<file path="config.mk">
export PLATFORM = ihp-sg13g2
export DESIGN_NAME = alu_seq_flat
export DESIGN_NICKNAME = d
export VERILOG_FILES = /design/src/rtl/alu_seq_if.sv /design/src/rtl/alu_seq.sv /design/src/flat_wrapper.sv
export SDC_FILE = /design/constraint.sdc
export NUM_CORES = 1
export LEC_CHECK = 0
export ABC_AREA = 1
export BUFFER_PORTS_ARGS = -buffer_cell sg13g2_buf_4
export CORE_AREA = 20 20 244 191
export CTS_CLUSTER_DIAMETER = 150
export DETAILED_ROUTE_END_ITERATION = 6
export DIE_AREA = 0 0 264 211
export SYNTH_ARGS = -nofsm -noshare
export SYNTH_HDL_FRONTEND = slang
export SYNTH_SLANG_ARGS = --single-unit
</file>
<file path="constraint.sdc">
create_clock -name clk -period 2.95 [get_ports clk]
set_input_delay 0.1475 -clock clk [delete_from_list [all_inputs] [get_ports clk]]
set_output_delay 0.1475 -clock clk [all_outputs]
set_load 0.1 [all_outputs]
</file>
<file path="src/rtl/alu_seq_if.sv">
// alu_seq_if: request/result bundle between the issuing stage and alu_seq.
//   i_start   request strobe, sampled by the ALU only while idle
//   i_a, i_b  operands (WIDTH bits), captured on an accepted request
//   i_op      4-bit opcode, captured on an accepted request
//   o_r       registered result (WIDTH bits)
//   o_f       registered flags {overflow/error, carry/borrow, zero}
//   o_busy    high while an iterative operation is in flight
//   o_done    one-cycle pulse when o_r/o_f update
// master drives requests and observes results; slave is the ALU side.
interface alu_seq_if #(
  parameter int WIDTH = 8
);
  logic             i_start;
  logic [WIDTH-1:0] i_a;
  logic [WIDTH-1:0] i_b;
  logic [3:0]       i_op;
  logic [WIDTH-1:0] o_r;
  logic [2:0]       o_f;
  logic             o_busy;
  logic             o_done;

  modport master (
    output i_start, i_a, i_b, i_op,
    input  o_r, o_f, o_busy, o_done
  );

  modport slave (
    input  i_start, i_a, i_b, i_op,
    output o_r, o_f, o_busy, o_done
  );
endinterface

</file>
<file path="src/rtl/alu_seq.sv">
// alu_seq: width-generic registered ALU with start/busy/done handshake.
// Single-cycle ops (add, sub, logic, shifts, compare, errors, divide by
// zero) complete on the accepting edge. MUL/DIV/MOD run WIDTH iteration
// steps (shift-add / restoring divide) and deliver one cycle later, for a
// total latency of WIDTH+1 cycles.
// Ports:
//   clk    rising-edge clock
//   rst_n  asynchronous active-low reset; discards any in-flight op
//   bus    alu_seq_if slave modport (request in, result/flags/busy/done out)
module alu_seq #(
  parameter int WIDTH = 8
) (
  input  logic      clk,
  input  logic      rst_n,
  alu_seq_if.slave  bus
);

  localparam int SW = $clog2(WIDTH);
  localparam logic [SW-1:0] CNT_ONE  = {{(SW-1){1'b0}}, 1'b1};
  localparam logic [SW-1:0] CNT_LAST = SW'(WIDTH - 1);

  localparam logic [3:0] OP_ADD = 4'b0000;
  localparam logic [3:0] OP_SUB = 4'b0001;
  localparam logic [3:0] OP_AND = 4'b0010;
  localparam logic [3:0] OP_OR  = 4'b0011;
  localparam logic [3:0] OP_XOR = 4'b0100;
  localparam logic [3:0] OP_NOT = 4'b0101;
  localparam logic [3:0] OP_SHL = 4'b0110;
  localparam logic [3:0] OP_SHR = 4'b0111;
  localparam logic [3:0] OP_MUL = 4'b1000;
  localparam logic [3:0] OP_DIV = 4'b1001;
  localparam logic [3:0] OP_MOD = 4'b1010;
  localparam logic [3:0] OP_CMP = 4'b1011;

  typedef enum logic [1:0] {
    S_IDLE   = 2'b00,
    S_ITER   = 2'b01,
    S_FINISH = 2'b10
  } state_t;

  state_t           r_state;
  logic [SW-1:0]    r_cnt;
  logic [WIDTH-1:0] r_a;
  logic [WIDTH-1:0] r_b;
  logic [3:0]       r_op;
  logic [WIDTH-1:0] r_acc;   // MUL: high product half; DIV/MOD: partial remainder
  logic [WIDTH-1:0] r_q;     // MUL: multiplier -> low product; DIV/MOD: dividend -> quotient
  logic [WIDTH-1:0] r_r;
  logic [2:0]       r_f;
  logic             r_busy;
  logic             r_done;

  logic [WIDTH:0]   w_sum;
  logic [WIDTH:0]   w_diff;
  logic [WIDTH:0]   w_shl;
  logic [WIDTH:0]   w_shr;
  logic [SW-1:0]    w_sh;
  logic [WIDTH-1:0] w_res;
  logic [2:0]       w_flg;
  logic             w_err;
  logic             w_iter;

  logic [WIDTH:0]   w_mul_sum;
  logic [WIDTH:0]   w_div_shift;
  logic [WIDTH:0]   w_div_trial;
  logic             w_div_ge;
  logic [WIDTH-1:0] w_fin_r;
  logic [2:0]       w_fin_f;

  assign bus.o_r    = r_r;
  assign bus.o_f    = r_f;
  assign bus.o_busy = r_busy;
  assign bus.o_done = r_done;

  // Single-cycle result/flags from the live request, plus iterative-op detect.
  always_comb begin
    w_sh   = bus.i_b[SW-1:0];
    w_sum  = {1'b0, bus.i_a} + {1'b0, bus.i_b};
    w_diff = {1'b0, bus.i_a} - {1'b0, bus.i_b};
    // One extra bit on each side catches the last bit shifted out.
    w_shl  = {1'b0, bus.i_a} << w_sh;
    w_shr  = {bus.i_a, 1'b0} >> w_sh;
    w_res  = {WIDTH{1'b0}};
    w_flg  = 3'b000;
    w_err  = 1'b0;
    w_iter = 1'b0;
    case (bus.i_op)
      OP_ADD: begin
        w_res    = w_sum[WIDTH-1:0];
        w_flg[1] = w_sum[WIDTH];
        w_flg[2] = (bus.i_a[WIDTH-1] == bus.i_b[WIDTH-1]) &&
                   (w_sum[WIDTH-1] != bus.i_a[WIDTH-1]);
      end
      OP_SUB, OP_CMP: begin
        w_res    = (bus.i_op == OP_CMP) ? r_r : w_diff[WIDTH-1:0];
        w_flg[1] = w_diff[WIDTH];
        w_flg[2] = (bus.i_a[WIDTH-1] != bus.i_b[WIDTH-1]) &&
                   (w_diff[WIDTH-1] != bus.i_a[WIDTH-1]);
      end
      OP_AND: w_res = bus.i_a & bus.i_b;
      OP_OR:  w_res = bus.i_a | bus.i_b;
      OP_XOR: w_res = bus.i_a ^ bus.i_b;
      OP_NOT: w_res = ~bus.i_a;
      OP_SHL: begin
        w_res    = w_shl[WIDTH-1:0];
        w_flg[1] = w_shl[WIDTH];
      end
      OP_SHR: begin
        w_res    = w_shr[WIDTH:1];
        w_flg[1] = w_shr[0];
      end
      OP_MUL: w_iter = 1'b1;
      OP_DIV, OP_MOD: begin
        if (bus.i_b == {WIDTH{1'b0}}) begin
          w_res = {WIDTH{1'b1}};
          w_err = 1'b1;
        end else begin
          w_iter = 1'b1;
        end
      end
      default: w_err = 1'b1;
    endcase
    // CMP keeps R, so its zero flag comes from the difference instead.
    if (w_err) begin
      w_flg = 3'b100;
    end else if (bus.i_op == OP_CMP) begin
      w_flg[0] = (w_diff[WIDTH-1:0] == {WIDTH{1'b0}});
    end else begin
      w_flg[0] = (w_res == {WIDTH{1'b0}});
    end
  end

  // Datapath for one iteration step and for the final result.
  always_comb begin
    w_mul_sum   = {1'b0, r_acc} + (r_q[0] ? {1'b0, r_a} : {(WIDTH+1){1'b0}});
    w_div_shift = {r_acc, r_q[WIDTH-1]};
    w_div_trial = w_div_shift - {1'b0, r_b};
    // Remainder stays below the divisor, so bit WIDTH of the trial is a clean borrow.
    w_div_ge    = ~w_div_trial[WIDTH];
    case (r_op)
      OP_MUL: begin
        w_fin_r = r_q;
        w_fin_f = {(|r_acc), (|r_acc), (r_q == {WIDTH{1'b0}})};
      end
      OP_DIV: begin
        w_fin_r = r_q;
        w_fin_f = {2'b00, (r_q == {WIDTH{1'b0}})};
      end
      OP_MOD: begin
        w_fin_r = r_acc;
        w_fin_f = {2'b00, (r_acc == {WIDTH{1'b0}})};
      end
      default: begin
        w_fin_r = {WIDTH{1'b0}};
        w_fin_f = 3'b100;
      end
    endcase
  end

  // Control FSM with registered result, flags, busy and done.
  always_ff @(posedge clk or negedge rst_n) begin
    if (!rst_n) begin
      r_state <= S_IDLE;
      r_cnt   <= {SW{1'b0}};
      r_a     <= {WIDTH{1'b0}};
      r_b     <= {WIDTH{1'b0}};
      r_op    <= 4'b0000;
      r_acc   <= {WIDTH{1'b0}};
      r_q     <= {WIDTH{1'b0}};
      r_r     <= {WIDTH{1'b0}};
      r_f     <= 3'b000;
      r_busy  <= 1'b0;
      r_done  <= 1'b0;
    end else begin
      case (r_state)
        S_IDLE: begin
          if (bus.i_start) begin
            if (w_iter) begin
              r_a     <= bus.i_a;
              r_b     <= bus.i_b;
              r_op    <= bus.i_op;
              r_acc   <= {WIDTH{1'b0}};
              r_q     <= (bus.i_op == OP_MUL) ? bus.i_b : bus.i_a;
              r_cnt   <= {SW{1'b0}};
              r_busy  <= 1'b1;
              r_done  <= 1'b0;
              r_state <= S_ITER;
            end else begin
              r_r    <= w_res;
              r_f    <= w_flg;
              r_done <= 1'b1;
            end
          end else begin
            r_done <= 1'b0;
          end
        end
        S_ITER: begin
          r_done <= 1'b0;
          if (r_op == OP_MUL) begin
            r_acc <= w_mul_sum[WIDTH:1];
            r_q   <= {w_mul_sum[0], r_q[WIDTH-1:1]};
          end else if (w_div_ge) begin
            r_acc <= w_div_trial[WIDTH-1:0];
            r_q   <= {r_q[WIDTH-2:0], 1'b1};
          end else begin
            r_acc <= w_div_shift[WIDTH-1:0];
            r_q   <= {r_q[WIDTH-2:0], 1'b0};
          end
          r_cnt <= r_cnt + CNT_ONE;
          if (r_cnt == CNT_LAST) begin
            r_state <= S_FINISH;
          end else begin
            r_state <= S_ITER;
          end
        end
        S_FINISH: begin
          r_r     <= w_fin_r;
          r_f     <= w_fin_f;
          r_done  <= 1'b1;
          r_busy  <= 1'b0;
          r_cnt   <= {SW{1'b0}};
          r_state <= S_IDLE;
        end
        default: begin
          r_busy  <= 1'b0;
          r_done  <= 1'b0;
          r_state <= S_IDLE;
        end
      endcase
    end
  end

endmodule
</file>
<file path="src/flat_wrapper.sv">
// flat-port wrapper written by rule: the top's interface ports become plain ports
module alu_seq_flat 
#(
  parameter int WIDTH = 8
)
  (clk, rst_n, bus_i_start, bus_i_a, bus_i_b, bus_i_op, bus_o_r, bus_o_f, bus_o_busy, bus_o_done);
  alu_seq_if #(.WIDTH(WIDTH)) bus_i ();
  input  logic clk;
  input  logic rst_n;
  input wire logic [$bits(bus_i.i_start)-1:0] bus_i_start;
  input wire logic [$bits(bus_i.i_a)-1:0] bus_i_a;
  input wire logic [$bits(bus_i.i_b)-1:0] bus_i_b;
  input wire logic [$bits(bus_i.i_op)-1:0] bus_i_op;
  output wire logic [$bits(bus_i.o_r)-1:0] bus_o_r;
  output wire logic [$bits(bus_i.o_f)-1:0] bus_o_f;
  output wire logic [$bits(bus_i.o_busy)-1:0] bus_o_busy;
  output wire logic [$bits(bus_i.o_done)-1:0] bus_o_done;
  assign bus_i.i_start = bus_i_start;
  assign bus_i.i_a = bus_i_a;
  assign bus_i.i_b = bus_i_b;
  assign bus_i.i_op = bus_i_op;
  assign bus_o_r = bus_i.o_r;
  assign bus_o_f = bus_i.o_f;
  assign bus_o_busy = bus_i.o_busy;
  assign bus_o_done = bus_i.o_done;
  alu_seq #(.WIDTH(WIDTH)) u_core (.clk(clk), .rst_n(rst_n), .bus(bus_i));
endmodule
</file>
==> results of run 1 <==
[layout by cell type, fill, tap and decap left out, drive strengths merged]
cell    Yosys  routed
a21o        8       8
nor2       64      64
o21ai      79      79
nand2     181     181
a22oi      25      25
mux2        2       2
nand3      51      51
nor3       14      14
nand3b      6       6
nand4      12      12
and3        8       8
dfrbpq     54      54
and2        7       7
xnor2      14      14
nor2b      19      19
a21oi      61      61
a221oi      5       5
inv        95      97
xor2        3       3
buf        32      85
nor4        6       6
nand2b      8       8
[cell type report]
class,count,area [sq um]
fill,2624,27690
multi-input combinational,573,5285
sequential,54,2645
timing repair buffer,76,809.2
inverter,95,553.4
clock buffer,9,212.3
clock inverter,2,10.89
[state kept, by name, summed over array words and instances, names as in the netlist]
register,count
u_core.bus.o_done,1
u_core.r_acc,8
u_core.r_op,4
u_core.r_b,8
u_core.bus.o_r,8
u_core.r_cnt,3
u_core.r_a,8
u_core.bus.o_f,3
u_core.r_state,2
u_core.r_q,8
u_core.bus.o_busy,1
[critical path, stage by stage]
cell      delay [ns]
buf_4           0.08
buf_1           0.19
xnor2_1         0.25
nand2b_2        0.10
o21ai_1         0.11
nand2_2         0.07
o21ai_1         0.11
nand2_2         0.08
nand2_2         0.06
nand2_2         0.05
nand2_2         0.05
xnor2_1         0.11
nor4_1          0.26
nand4_1         0.20
nand2_2         0.06
nand2_2         0.05
nand2_2         0.03
[power groups by stage]
stage	sequential, mW	clock, mW	combinational (mW)
after floorplan	1.83	0	1.20
after global placement	1.68	0	1.79
after detailed placement	1.68	0	1.81
after CTS	1.68	0.412	1.82
after global routing	1.70	0.437	2.04
final	1.67	0.407	1.84
[worst min-delay path by stage]
stage / cells after the start / end / startpoint / slack [ns]
after floorplan: 0 / u_core.bus.o_busy$_DFFE_PN0P_ / rst_n / 0.24
after global placement: 2 / u_core.r_state[1]$_DFFE_PN0P_ / u_core.r_cnt[2]$_DFFE_PN0P_ / 0.28
after detailed placement: 2 / u_core.r_state[1]$_DFFE_PN0P_ / u_core.r_cnt[2]$_DFFE_PN0P_ / 0.29
after CTS: 1 / u_core.r_cnt[0]$_DFFE_PN0P_ / rst_n / 0.15
after global routing: 1 / u_core.r_cnt[0]$_DFFE_PN0P_ / rst_n / 0.15
final: 1 / u_core.r_cnt[0]$_DFFE_PN0P_ / rst_n / 0.16
[metal layers]
metal,GRT usage [%],wire length (um)
Metal5,0,19
Metal3,10.92,12440
Metal4,0.05429,717
Metal2,10.73,9644
[logic make-up (layout without fill, tap and decap cells)]
family / count (synthesis) / in the layout / synth area share, %
and+or+nand+nor: 376 / 376 / 36.83
AOI/OAI and AO/OA: 178 / 178 / 19.51
buffers and inverters: 127 / 182 / 10.67
DFF: 54 / 54 / 29.80
xor gates and xnor gates: 17 / 17 / 2.780
muxes: 2 / 2 / 0.4088
==> metrics.md, run 1 <==
| Metric | Value |
|---|---|
| Status | `complete, no violations` |
| Share of cells above drive strength 1 | `14.34%` |
| First-pass DRT Iterations | `4` |
| Worst vdd ir | `5.720 mV` |
| Net Count, Synth | `777` |
| Netlist cell types | `36` |
| Final WS setup | `1.006 ns` |
| Largest net degree at the start of global routing | `9` |
| Via/cell ratio | `6.422` |
| Pwr per Cell Area | `411.3 nW/um^2` |
| Final non-filler cell area | `9517 sq um` |
| Setup Skew | `0.003912 ns` |
| Layout area overhead | `7.194%` |
| Clock Tree Root | `buf_8` |
| CTS tree | `built` |
| Vias in the first global route | `5370` |
| Num ports | `36` |
| Crit path launch type | `input port` |
| Leak | `1763 nW` |
| DP Cell Count | `798` |
| Largest cells by area after synthesis | `dfrbpq_1 30%, nand2_1 12%, o21ai_1 8.1%` |
| RR Startpoint | `u_core.r_q[0]$_DFFE_PN0P_` |
| N_diodes | `0` |
| Max-fanout violation count | `0` |
| GRT Total Usage | `5.449%` |
| Max-cap check violation count | `0` |
| IO Port Bufs | `35` |
| Dpl hpwl | `19000 um` |
| Die ar. | `55700 sq um` |
| Crit path capture type | `register` |
| Clock latency at the later pin of the worst-skew pair | `0.18 ns` |
| Fin. Hold Viols | `0` |
| Worst path arrival time | `2.00 ns` |
| Post-CTS sizing | `0` |
| DP Area | `9293 sq um` |
| Yosys warning count | `1` |
| Pre-CTS setup slack | `0.9247 ns` |
| #FFs+latches synth | `54` |
| Period Utilization, post-route | `65.90%` |
| P_sw | `1.617 mW` |
| Gp weighted congestion | `0.5162` |
| Hold_buf cts | `0` |
| Avg Inst Size Synth | `11.77 sq um` |
| Final std cells w/o fill | `809` |
| Die Ht | `211 um` |
| Total gr overflow | `0` |
| Hold WC Path Type | `in2async` |
| Comb pwr share | `47.0%` |
| Num CTS Buffers | `9` |
| DR DRC count | `0` |
| RSZ-0062 raised after global routing | `no` |
| Register area share after synthesis | `29.80%` |
| # nets final | `832` |
| Mapped cell area | `8878 sq um` |
| Via count | `5195` |
| First-pass GRT wire length | `35440 um` |
| Crit Path Category | `in2reg` |
| Htree depth | `3` |
| Detailed-route wire length per cell | `28.22 um` |
| Initial Utilization | `23.86%` |
| Initial antenna violation count | `0` |
| Synthesized instance count | `754` |
| Ys flop type | `dfrbpq_1` |
| Setup Viol. Count Final | `0` |
| Worst setup path end | `u_core.bus.o_f[0]$_DFFE_PN0P_` |
| Total Neg Setup Slack | `0 ns` |
| Final Hold Slack | `0.1565 ns` |
| Critical path launch point | `bus_i_b[1]` |
| Slew @ Worst Pin | `0.4927 ns` |
| Setup slack, reg-to-reg | `1.06 ns` |
| Synth top cells by count | `141 x nand2_1, 85 x inv_1, 79 x o21ai_1` |
| Overall routed net length | `22830 um` |
| Fin crit period | `1.944 ns` |
| Detail Route Antenna Nets | `0` |
| Area leader, netlist | `dfrbpq_1` |
| CTS clock-pin slew for the worst setup and hold paths | `0.03 ns` |
| Relative slew slack | `80.35%` |
| Flop pwr share | `42.6%` |
| Internal | `2.295 mW` |
| Core ar. | `37200 sq um` |
| Die W | `264 um` |
| DR iter-0 viols | `313` |
| Slew Limit Fails | `0` |
| Worst R2R End | `u_core.r_acc[6]$_DFFE_PN0P_` |
| Setup bufs post-CTS | `0` |
| Fin util | `25.58%` |
| Most numerous cell in the Yosys netlist | `nand2_1` |
| Switch share | `41.32%` |
| Worst-case reg-to-reg path depth | `18` |
| Row cnt | `44` |
| Clock power share | `10.4%` |
| Tap cell count | `0` |
| Bufs on Longest Clock Path | `2` |
| Worst EP required | `3.01 ns` |
| Top-area cell type share of the netlist area | `29.80%` |
| CP max FO | `8` |
| Total clock sinks | `54` |
| Design Power | `3.914 mW` |
| Max Fclk | `514.4 MHz` |
(Power assumes the default switching activity.)
==> run 2, diff against run 1 <==
Settings changed: ABC_AREA 1 to 0, CORE_AREA 20 20 244 191 to 20 20 261 204, DIE_AREA 0 0 264 211 to 0 0 281 224.
Clock period 2.95 ns to 1.66 ns, I/O delays scaled along.
==> run 2 against run 1 <==
  * The flow now finishes with violations (setup timing)
  * Sequential share of layout area is 6.7 points lower
  * Clock-buffer cell count is 5 higher
  * Via count up 31%
  * Routed wire length rose by 32%
  * Sequential power rose by 84%
  * Setup slack worse by 1.1 ns
  * Register-to-register slack got worse by 1.1 ns
  * Combinational power rose to 2.6 times the previous value
  * Non-clock buffer count grew 198
  * Largest power group unchanged
==> metrics.md, run 2 <==
| Metric | Value |
|---|---|
| Clock latency at the later pin of the worst-skew pair | `0.18 ns (about the same)` |
| Comb pwr share | `55.3% (was 47.0%)` |
| N_diodes | `0 (unchanged)` |
| First-pass DRT Iterations | `4 (unchanged)` |
| Max-cap check violation count | `0 (unchanged)` |
| Detail Route Antenna Nets | `0 (unchanged)` |
| Most frequent cells in the layout | `199 x buf_1, 91 x nand2_1, 87 x o21ai_1, 65 x nor2_1, 50 x a21oi_1 (was 141 x nand2_1, 87 x inv_1, 79 x o21ai_1, 58 x a21oi_1)` |
| Critical path launch point | `u_core.r_acc[0]$_DFFE_PN0P_ (was bus_i_b[1])` |
| Overall routed net length | `30040 um (was 22830 um)` |
| #FFs+latches synth | `54 (unchanged)` |
| Slew @ Worst Pin | `0.5153 ns (was 0.4927 ns)` |
| Max stage delay on crit path | `0.22 ns (was 0.26 ns)` |
| Bufs on Longest Clock Path | `2 (unchanged)` |
| Worst-path cell with the longest stage delay | `dfrbpq_2 (was nor4_1)` |
| CP cell instances | `and2_1 -> o21ai_1 -> a21o_2 -> nor4_2 -> nor3_2 -> buf_2 -> o21ai_1 -> xor2_1 -> mux2_1 -> nand4_1 (was buf_4 -> buf_1 -> xnor2_1 -> nand2b_2 -> o21ai_1 -> nand2_2 -> o21ai_1 -> nand2_2 -> nand2_2 -> nand2_2 -> nand2_2 -> xnor2_1 -> nor4_1 -> nand4_1 -> nand2_2 -> nand2_2 -> nand2_2)` |
| Setup Viol. Count Final | `4 (was 0)` |
| Leak | `1946 nW (was 1763 nW)` |
| Num CTS Buffers | `9 (unchanged)` |
| Total clock sinks | `54 (unchanged)` |
| Worst vdd ir | `12.33 mV (was 5.720 mV)` |
| Initial antenna violation count | `0 (unchanged)` |
| Net Count, Synth | `836 (was 777)` |
| DR iter-0 viols | `517 (was 313)` |
| Slew Limit Fails | `0 (unchanged)` |
| Final Hold Slack | `0.08966 ns (was 0.1565 ns)` |
| Status | `complete, but fails checks (was complete, no violations)` |
| Avg Inst Size Synth | `12.69 sq um (was 11.77 sq um)` |
| Worst setup path end | `u_core.r_acc[6]$_DFFE_PN0P_ (was u_core.bus.o_f[0]$_DFFE_PN0P_)` |
| Most Crowded Layer GR | `Metal2 (was Metal3)` |
| Die Ht | `224 um (was 211 um)` |
| Crit path launch type | `register (was input port)` |
| First-pass GRT wire length | `45800 um (was 35440 um)` |
| Hold WC Path Type | `in2async (unchanged)` |
| Internal | `5.066 mW (was 2.295 mW)` |
| Most numerous cell in the Yosys netlist | `nand2_1 (unchanged)` |
| Metal4 usage | `0.1297% (was 0.05429%)` |
| Setup Skew | `0.003156 ns (was 0.003912 ns)` |
| Worst EP required | `1.71 ns (was 3.01 ns)` |
| CTS clock-pin slew for the worst setup and hold paths | `0.03 ns (about the same)` |
| Row cnt | `47 (was 44)` |
| Synthesized instance count | `813 (was 754)` |
| Setup slack, reg-to-reg | `-0.05 ns (was 1.06 ns)` |
| IO Port Bufs | `35 (unchanged)` |
| Synth top cells by count | `91 x nand2_1, 87 x o21ai_1, 65 x nor2_1 (was 141 x nand2_1, 85 x inv_1, 79 x o21ai_1)` |
| # nets final | `1042 (was 832)` |
| Netlist cell types | `38 (was 36)` |
| Via count | `6782 (was 5195)` |
| Relative slew slack | `79.45% (was 80.35%)` |
| Pwr per Cell Area | `682.4 nW/um^2 (was 411.3 nW/um^2)` |
| Metal2 Use GR | `12.97% (was 10.73%)` |
| Ys flop type | `dfrbpq_1 (unchanged)` |
| Via/cell ratio | `6.623 (was 6.422)` |
| CP dominant cell by count | `o21ai_1 (was nand2_2)` |
| Total gr overflow | `0 (unchanged)` |
| CTS tree | `built (unchanged)` |
| Crit path capture type | `register (unchanged)` |
| Dpl hpwl | `24330 um (was 19000 um)` |
| Design Power | `8.608 mW (was 3.914 mW)` |
| Vias in the first global route | `6768 (was 5370)` |
| Flop pwr share | `35.6% (was 42.6%)` |
| Switch share | `41.12% (was 41.32%)` |
| Fin crit period | `1.706 ns` |
| Period Utilization, post-route | `102.8%` |
| Final WS setup | `-0.04637 ns (was 1.006 ns)` |
| Worst R2R End | `u_core.r_acc[6]$_DFFE_PN0P_ (unchanged)` |
| Core ar. | `42720 sq um (was 37200 sq um)` |
| Detailed-route wire length per cell | `29.33 um (was 28.22 um)` |
| Worst path arrival time | `1.75 ns (was 2.00 ns)` |
| DR DRC count | `0 (unchanged)` |
| Worst-case reg-to-reg path depth | `10 (was 18)` |
| Htree depth | `3 (unchanged)` |
| RR Startpoint | `u_core.r_acc[0]$_DFFE_PN0P_ (was u_core.r_q[0]$_DFFE_PN0P_)` |
| Mapped cell area | `10320 sq um (was 8878 sq um)` |
| Clock power share | `9.1% (was 10.4%)` |
| Largest cells by area after synthesis | `dfrbpq_1 26%, o21ai_1 7.6%, mux2_1 6.5% (was dfrbpq_1 30%, nand2_1 12%, o21ai_1 8.1%)` |
| Share of cells above drive strength 1 | `12.50% (was 14.34%)` |
| Metal3 global-route usage | `11.53% (was 10.92%)` |
| RSZ-0062 raised after global routing | `yes (was no)` |
| Clock Tree Root | `buf_8 (unchanged)` |
| Die ar. | `62940 sq um (was 55700 sq um)` |
| P_sw | `3.540 mW (was 1.617 mW)` |
| GRT Total Usage | `6.161% (was 5.449%)` |
| Crit Path Category | `reg2reg (was in2reg)` |
| Register area share after synthesis | `25.64% (was 29.80%)` |
| Yosys warning count | `1 (unchanged)` |
| Num ports | `36 (unchanged)` |
| Most common cell after layout, fill and taps aside | `buf_1 (was nand2_1)` |
| Pre-CTS setup slack | `-0.2280 ns (was 0.9247 ns)` |
| Gp weighted congestion | `0.5311 (was 0.5162)` |
| Die W | `281 um (was 264 um)` |
| Top-area cell type share of the netlist area | `25.64% (was 29.80%)` |
| Area leader, netlist | `dfrbpq_1 (unchanged)` |
| CP max FO | `5 (was 8)` |
| Largest net degree at the start of global routing | `9 (unchanged)` |
| Initial Utilization | `24.15% (was 23.86%)` |
| Max-fanout violation count | `0 (unchanged)` |
| Layout area overhead | `22.24% (was 7.194%)` |
| Tap cell count | `0 (unchanged)` |
| Max Fclk | `586.0 MHz` |
| Fin. Hold Viols | `0 (unchanged)` |
| Violated checks | `setup timing` |
## run 2: changes by cell type after synthesis, sizes merged, moves of 10 or more
cell and delta:
mux2 +36, nand2 -90, inv -65, nor4 +17, nor3 +21, nand3 -15
nand2b +15, buf +47, a21oi -10, a221oi +10, or2 +14
## run 2: cell type report
class / instances / area (sq um)
Fill cell: 2898 / 30110
Multi-Input combinational cell: 650 / 6967
Sequential cell: 54 / 2660
Timing Repair Buffer: 274 / 2560
Clock buffer: 14 / 248.6
Inverter: 30 / 166.9
Clock inverter: 2 / 10.89
## run 2: kinds of logic after synthesis
family                 synth area share (%)
AO/OA/AOI/OAI                         19.47
XOR/XNOR                              3.799
buffers and inverters                 8.406
flip-flops                            25.64
multiplexers                          9.655
AND/OR/NAND/NOR                       33.03
## run 2: timing repair
item | in CTS | in global routing
endpoints found under the hold margin | 0 | 0
gates resized for setup | 13 | 28
endpoints found under the setup margin | 10 | 15
setup buffers | 12 | 14
hold buffers | 0 | 0
pin swaps | 14 | 39
## run 2: worst min path at each step
stage | startpoint | end | slack [ns] | cells past startpoint
after floorplan | rst_n | u_core.bus.o_busy$_DFFE_PN0P_ | 0.18 | 0
after global placement | u_core.r_op[2]$_DFFE_PN0P_ | u_core.r_op[2]$_DFFE_PN0P_ | 0.26 | 1
after detailed placement | u_core.r_op[2]$_DFFE_PN0P_ | u_core.r_op[2]$_DFFE_PN0P_ | 0.26 | 1
after CTS | rst_n | u_core.r_acc[4]$_DFFE_PN0P_ | 0.08 | 1
after global routing | rst_n | u_core.r_acc[4]$_DFFE_PN0P_ | 0.07 | 1
final | rst_n | u_core.r_acc[4]$_DFFE_PN0P_ | 0.09 | 1
## run 2: metrics by stage
stage / utilization (%) / cells / setup TNS [ns] / cell area (sq um)
floorplan: - / 813 / -0.03071 / 10350
global placement: 27.86 / 982 / -0.6678 / 11900
detailed placement: 27.90 / 984 / -0.9195 / 11920
CTS: 28.86 / 1012 / -0.01109 / 12330
global route: 29.52 / 1024 / -1.097 / 12610
finish: 29.52 / 1024 / -0.08004 / 12610
## run 2: per-layer routing
metal | part of all wire [%] | vias up | wire [um]
Metal4 | 3.9 | 23 | 1173
Metal3 | 52 | 247 | 15550
Metal1 | - | 3355 | -
Metal2 | 43 | 3157 | 13050
Metal5 | 0.91 | - | 272
## run 2: worst max-delay path, delay by kind of cell (launching register included)
kind,cells,cell delay [ns]
simple gates,4,0.50
compound gates,3,0.45
flops,1,0.22
xor+xnor,1,0.17
mux,1,0.14
buf+inv,1,0.10
## run 2: power groups by stage
stage	clock (mW)	combinational (mW)	sequential (mW)
after floorplan	0	2.78	3.31
after global placement	0	4.26	3.07
after detailed placement	0	4.35	3.07
after CTS	0.789	4.47	3.07
after global routing	0.837	5.15	3.13
final	0.781	4.76	3.07
==> run 3, diff against run 2 <==
Settings changed: ABC_AREA 0 to 1, CORE_AREA 20 20 261 204 to 20 20 244 191, DIE_AREA 0 0 281 224 to 0 0 264 211.
==> run 3 against run 2 <==
  * The run still ends with setup timing unresolved
  * First-iteration DRC count is 28% lower
  * Non-clock buffer count is 91 lower
  * Die area shrank 12%
  * Setup slack gained 0.035 ns
  * Routed wire length decreased by 19%
  * Sequential power fell by 4%
  * Cell count is 11% lower
  * Sequential share of layout area rose by 4.4 points
  * Combinational power fell by 19%
  * Clock-buffer cell count down 5
  * Hold slack improved by 0.021 ns
  * Maximum frequency rose by 2.1%
  * Largest cell class unchanged
  * Largest power group unchanged
==> metrics.md, run 3 (synthesis results as in run 1) <==
| Metric | Value |
|---|---|
| Clock latency at the later pin of the worst-skew pair | `0.18 ns (about the same)` |
| # nets final | `939 (was 1042)` |
| Initial Utilization | `23.86% (was 24.15%)` |
| Flop pwr share | `39.2% (was 35.6%)` |
| Worst vdd ir | `10.54 mV (was 12.33 mV)` |
| Switch share | `41.03% (was 41.12%)` |
| Initial antenna violation count | `0 (unchanged)` |
| Hold_buf cts | `0 (unchanged)` |
| First-pass GRT wire length | `36200 um (was 45800 um)` |
| Die W | `264 um (was 281 um)` |
| Gp weighted congestion | `0.5324 (was 0.5311)` |
| Setup Viol. Count Final | `1 (was 4)` |
| Slew @ Worst Pin | `0.3293 ns (was 0.5153 ns)` |
| N_diodes | `0 (unchanged)` |
| Internal | `4.440 mW (was 5.066 mW)` |
| Row cnt | `44 (was 47)` |
| Clock power share | `9.7% (was 9.1%)` |
| RSZ-0062 raised after global routing | `yes (unchanged)` |
| CTS clock-pin slew for the worst setup and hold paths | `0.03 ns (about the same)` |
| Hold WC Path Type | `in2async (unchanged)` |
| Slew Limit Fails | `0 (unchanged)` |
| IO Port Bufs | `35 (unchanged)` |
| Worst EP required | `1.71 ns (about the same)` |
| Wire length on Metal3 | `13220 um (was 15550 um)` |
| Share of cells above drive strength 1 | `15.83% (was 12.50%)` |
| Relative slew slack | `86.87% (was 79.45%)` |
| Crit path capture type | `register (unchanged)` |
| Num ports | `36 (unchanged)` |
| DR DRC count | `0 (unchanged)` |
| Crit Path Category | `reg2reg (unchanged)` |
| Htree depth | `3 (unchanged)` |
| Num CTS Buffers | `9 (unchanged)` |
| Setup Skew | `0.002940 ns (was 0.003156 ns)` |
| CP max FO | `3 (was 5)` |
| Most frequent cells in the layout | `136 x nand2_1, 128 x buf_1, 87 x inv_1, 79 x o21ai_1, 58 x a21oi_1 (was 199 x buf_1, 91 x nand2_1, 87 x o21ai_1, 65 x nor2_1, 50 x a21oi_1)` |
| Overall routed net length | `24260 um (was 30040 um)` |
| Footprint of the multi-input gates | `5309 sq um (was 6967 sq um)` |
| Status | `complete, but fails checks (unchanged)` |
| Clock Tree Root | `buf_8 (unchanged)` |
| Max-cap check violation count | `0 (unchanged)` |
| GRT Total Usage | `5.614% (was 6.161%)` |
| Total gr overflow | `0 (unchanged)` |
| Fin. Hold Viols | `0 (unchanged)` |
| Dpl hpwl | `20080 um (was 24330 um)` |
| Period Utilization, post-route | `100.7% (was 102.8%)` |
| Metal4 routed WL | `794 um (was 1173 um)` |
| Core ar. | `37200 sq um (was 42720 sq um)` |
| # fillers | `2592 (was 2898)` |
| Via count | `5565 (was 6782)` |
| Via/cell ratio | `6.075 (was 6.623)` |
| Bufs on Longest Clock Path | `2 (unchanged)` |
| Pwr per Cell Area | `722.4 nW/um^2 (was 682.4 nW/um^2)` |
| Fin crit period | `1.672 ns (was 1.706 ns)` |
| CTS tree | `built (unchanged)` |
| DR iter-0 viols | `373 (was 517)` |
| Violated checks | `setup timing (unchanged)` |
| P_sw | `3.090 mW (was 3.540 mW)` |
| Detail Route Antenna Nets | `0 (unchanged)` |
| First-pass DRT Iterations | `4 (unchanged)` |
| Final non-filler cell area | `10430 sq um (was 12610 sq um)` |
| Die ar. | `55700 sq um (was 62940 sq um)` |
| Fin util | `28.02% (was 29.52%)` |
| Most common cell after layout, fill and taps aside | `nand2_1 (was buf_1)` |
| Largest net degree at the start of global routing | `9 (unchanged)` |
| Layout area overhead | `17.43% (was 22.24%)` |
| Final WS setup | `-0.01179 ns (was -0.04637 ns)` |
| Worst path arrival time | `1.72 ns (was 1.75 ns)` |
| Vias in the first global route | `5544 (was 6768)` |
| Storage cell area | `2653 sq um (was 2660 sq um)` |
| Detailed-route wire length per cell | `26.48 um (was 29.33 um)` |
| DP Area | `9899 sq um (was 11920 sq um)` |
| Max-fanout violation count | `0 (unchanged)` |
| Tap cell count | `0 (unchanged)` |
| Max Fclk | `598.2 MHz (was 586.0 MHz)` |
| WL Metal2 | `10250 um (was 13050 um)` |
| Crit path launch type | `register (unchanged)` |
| Die Ht | `211 um (was 224 um)` |
| Leak | `1717 nW (was 1946 nW)` |
| Total clock sinks | `54 (unchanged)` |
| Comb pwr share | `51.1% (was 55.3%)` |
[run 3: metrics by stage]
step / hold WS, ns / setup slack (ns) / total power [mW] / TNS (ns) / std cells
6_report: 0.1109 / -0.01179 / 7.531 / -0.01179 / 916
2_1_floorplan: 0.1800 / 0.1945 / 5.388 / 0 / 754
4_1_cts: 0.1012 / 0.009708 / 7.179 / 0 / 880
3_3_place_gp: 0.2745 / -0.009519 / 6.370 / -0.009519 / 868
3_5_place_dp: 0.2800 / -0.02716 / 6.416 / -0.06064 / 868
5_1_grt: 0.1021 / -0.1533 / 7.971 / -1.071 / 916
[run 3: critical path, cell delays in order, from the launching register on]
cell      delay (ns)
dfrbpq_1        0.18
inv_2           0.06
nand2_2         0.07
a21oi_2         0.10
nand2_2         0.06
nand3_1         0.07
buf_1           0.08
buf_1           0.06
buf_1           0.06
buf_1           0.07
buf_1           0.06
buf_1           0.07
buf_1           0.07
buf_1           0.07
buf_1           0.07
nand3b_1        0.15
o21ai_1         0.13
o21ai_1         0.08
o21ai_1         0.04
[run 3: repair_timing]
| action | in CTS | in global routing |
|---|---|---|
| gates resized for setup | 3 | 10 |
| setup buffers | 1 | 36 |
| setup endpoints to repair | 4 | 9 |
| pin swaps | 1 | 7 |
[run 3: power by group through the flow]
stage               combinational, mW  sequential (mW)  clock [mW]
floorplan                        2.14             3.25           0
global placement                 3.41             2.96           0
detailed placement               3.46             2.96           0
CTS                              3.49             2.95       0.743
global route                     4.20             3.00       0.775
finish                           3.85             2.95       0.732
[run 3: final timing paths]
kind / slack [ns] / startpoint / to / cells past startpoint
worst max-delay path: -0.01 / u_core.r_q[7]$_DFFE_PN0P_ / u_core.r_acc[3]$_DFFE_PN0P_ / 18
worst min-delay path: 0.11 / rst_n / u_core.bus.o_f[0]$_DFFE_PN0P_ / 1
worst max register to register: -0.01 / u_core.r_q[7]$_DFFE_PN0P_ / u_core.r_acc[3]$_DFFE_PN0P_ / 18
worst min register to register: 0.29 / u_core.r_cnt[2]$_DFFE_PN0P_ / u_core.r_state[1]$_DFFE_PN0P_ / 2
max in group asynchronous: 1.01 / rst_n / u_core.r_a[3]$_DFFE_PN0P_ / 3
min in group clk: 0.14 / bus_i_b[5] / u_core.r_b[5]$_DFFE_PN0P_ / 3
[run 3: layout make-up]
type                       instances  share of cell area (%)
timing repair buffer             183                   16.19
multi-input combinational        573                   50.92
clock buffer                       9                   2.036
clock inverter                     2                  0.1044
inverter                          95                   5.308
sequential                        54                   25.44
[run 3: routing by layer]
layer | global-route usage [%] | share of wire (%) | vias up
Metal3 | 11.50 | 54 | 174
Metal1 | - | - | 2872
Metal2 | 10.76 | 42 | 2517
Metal4 | 0.03102 | 3.3 | 2
Metal5 | 0.006207 | 0.012 | -
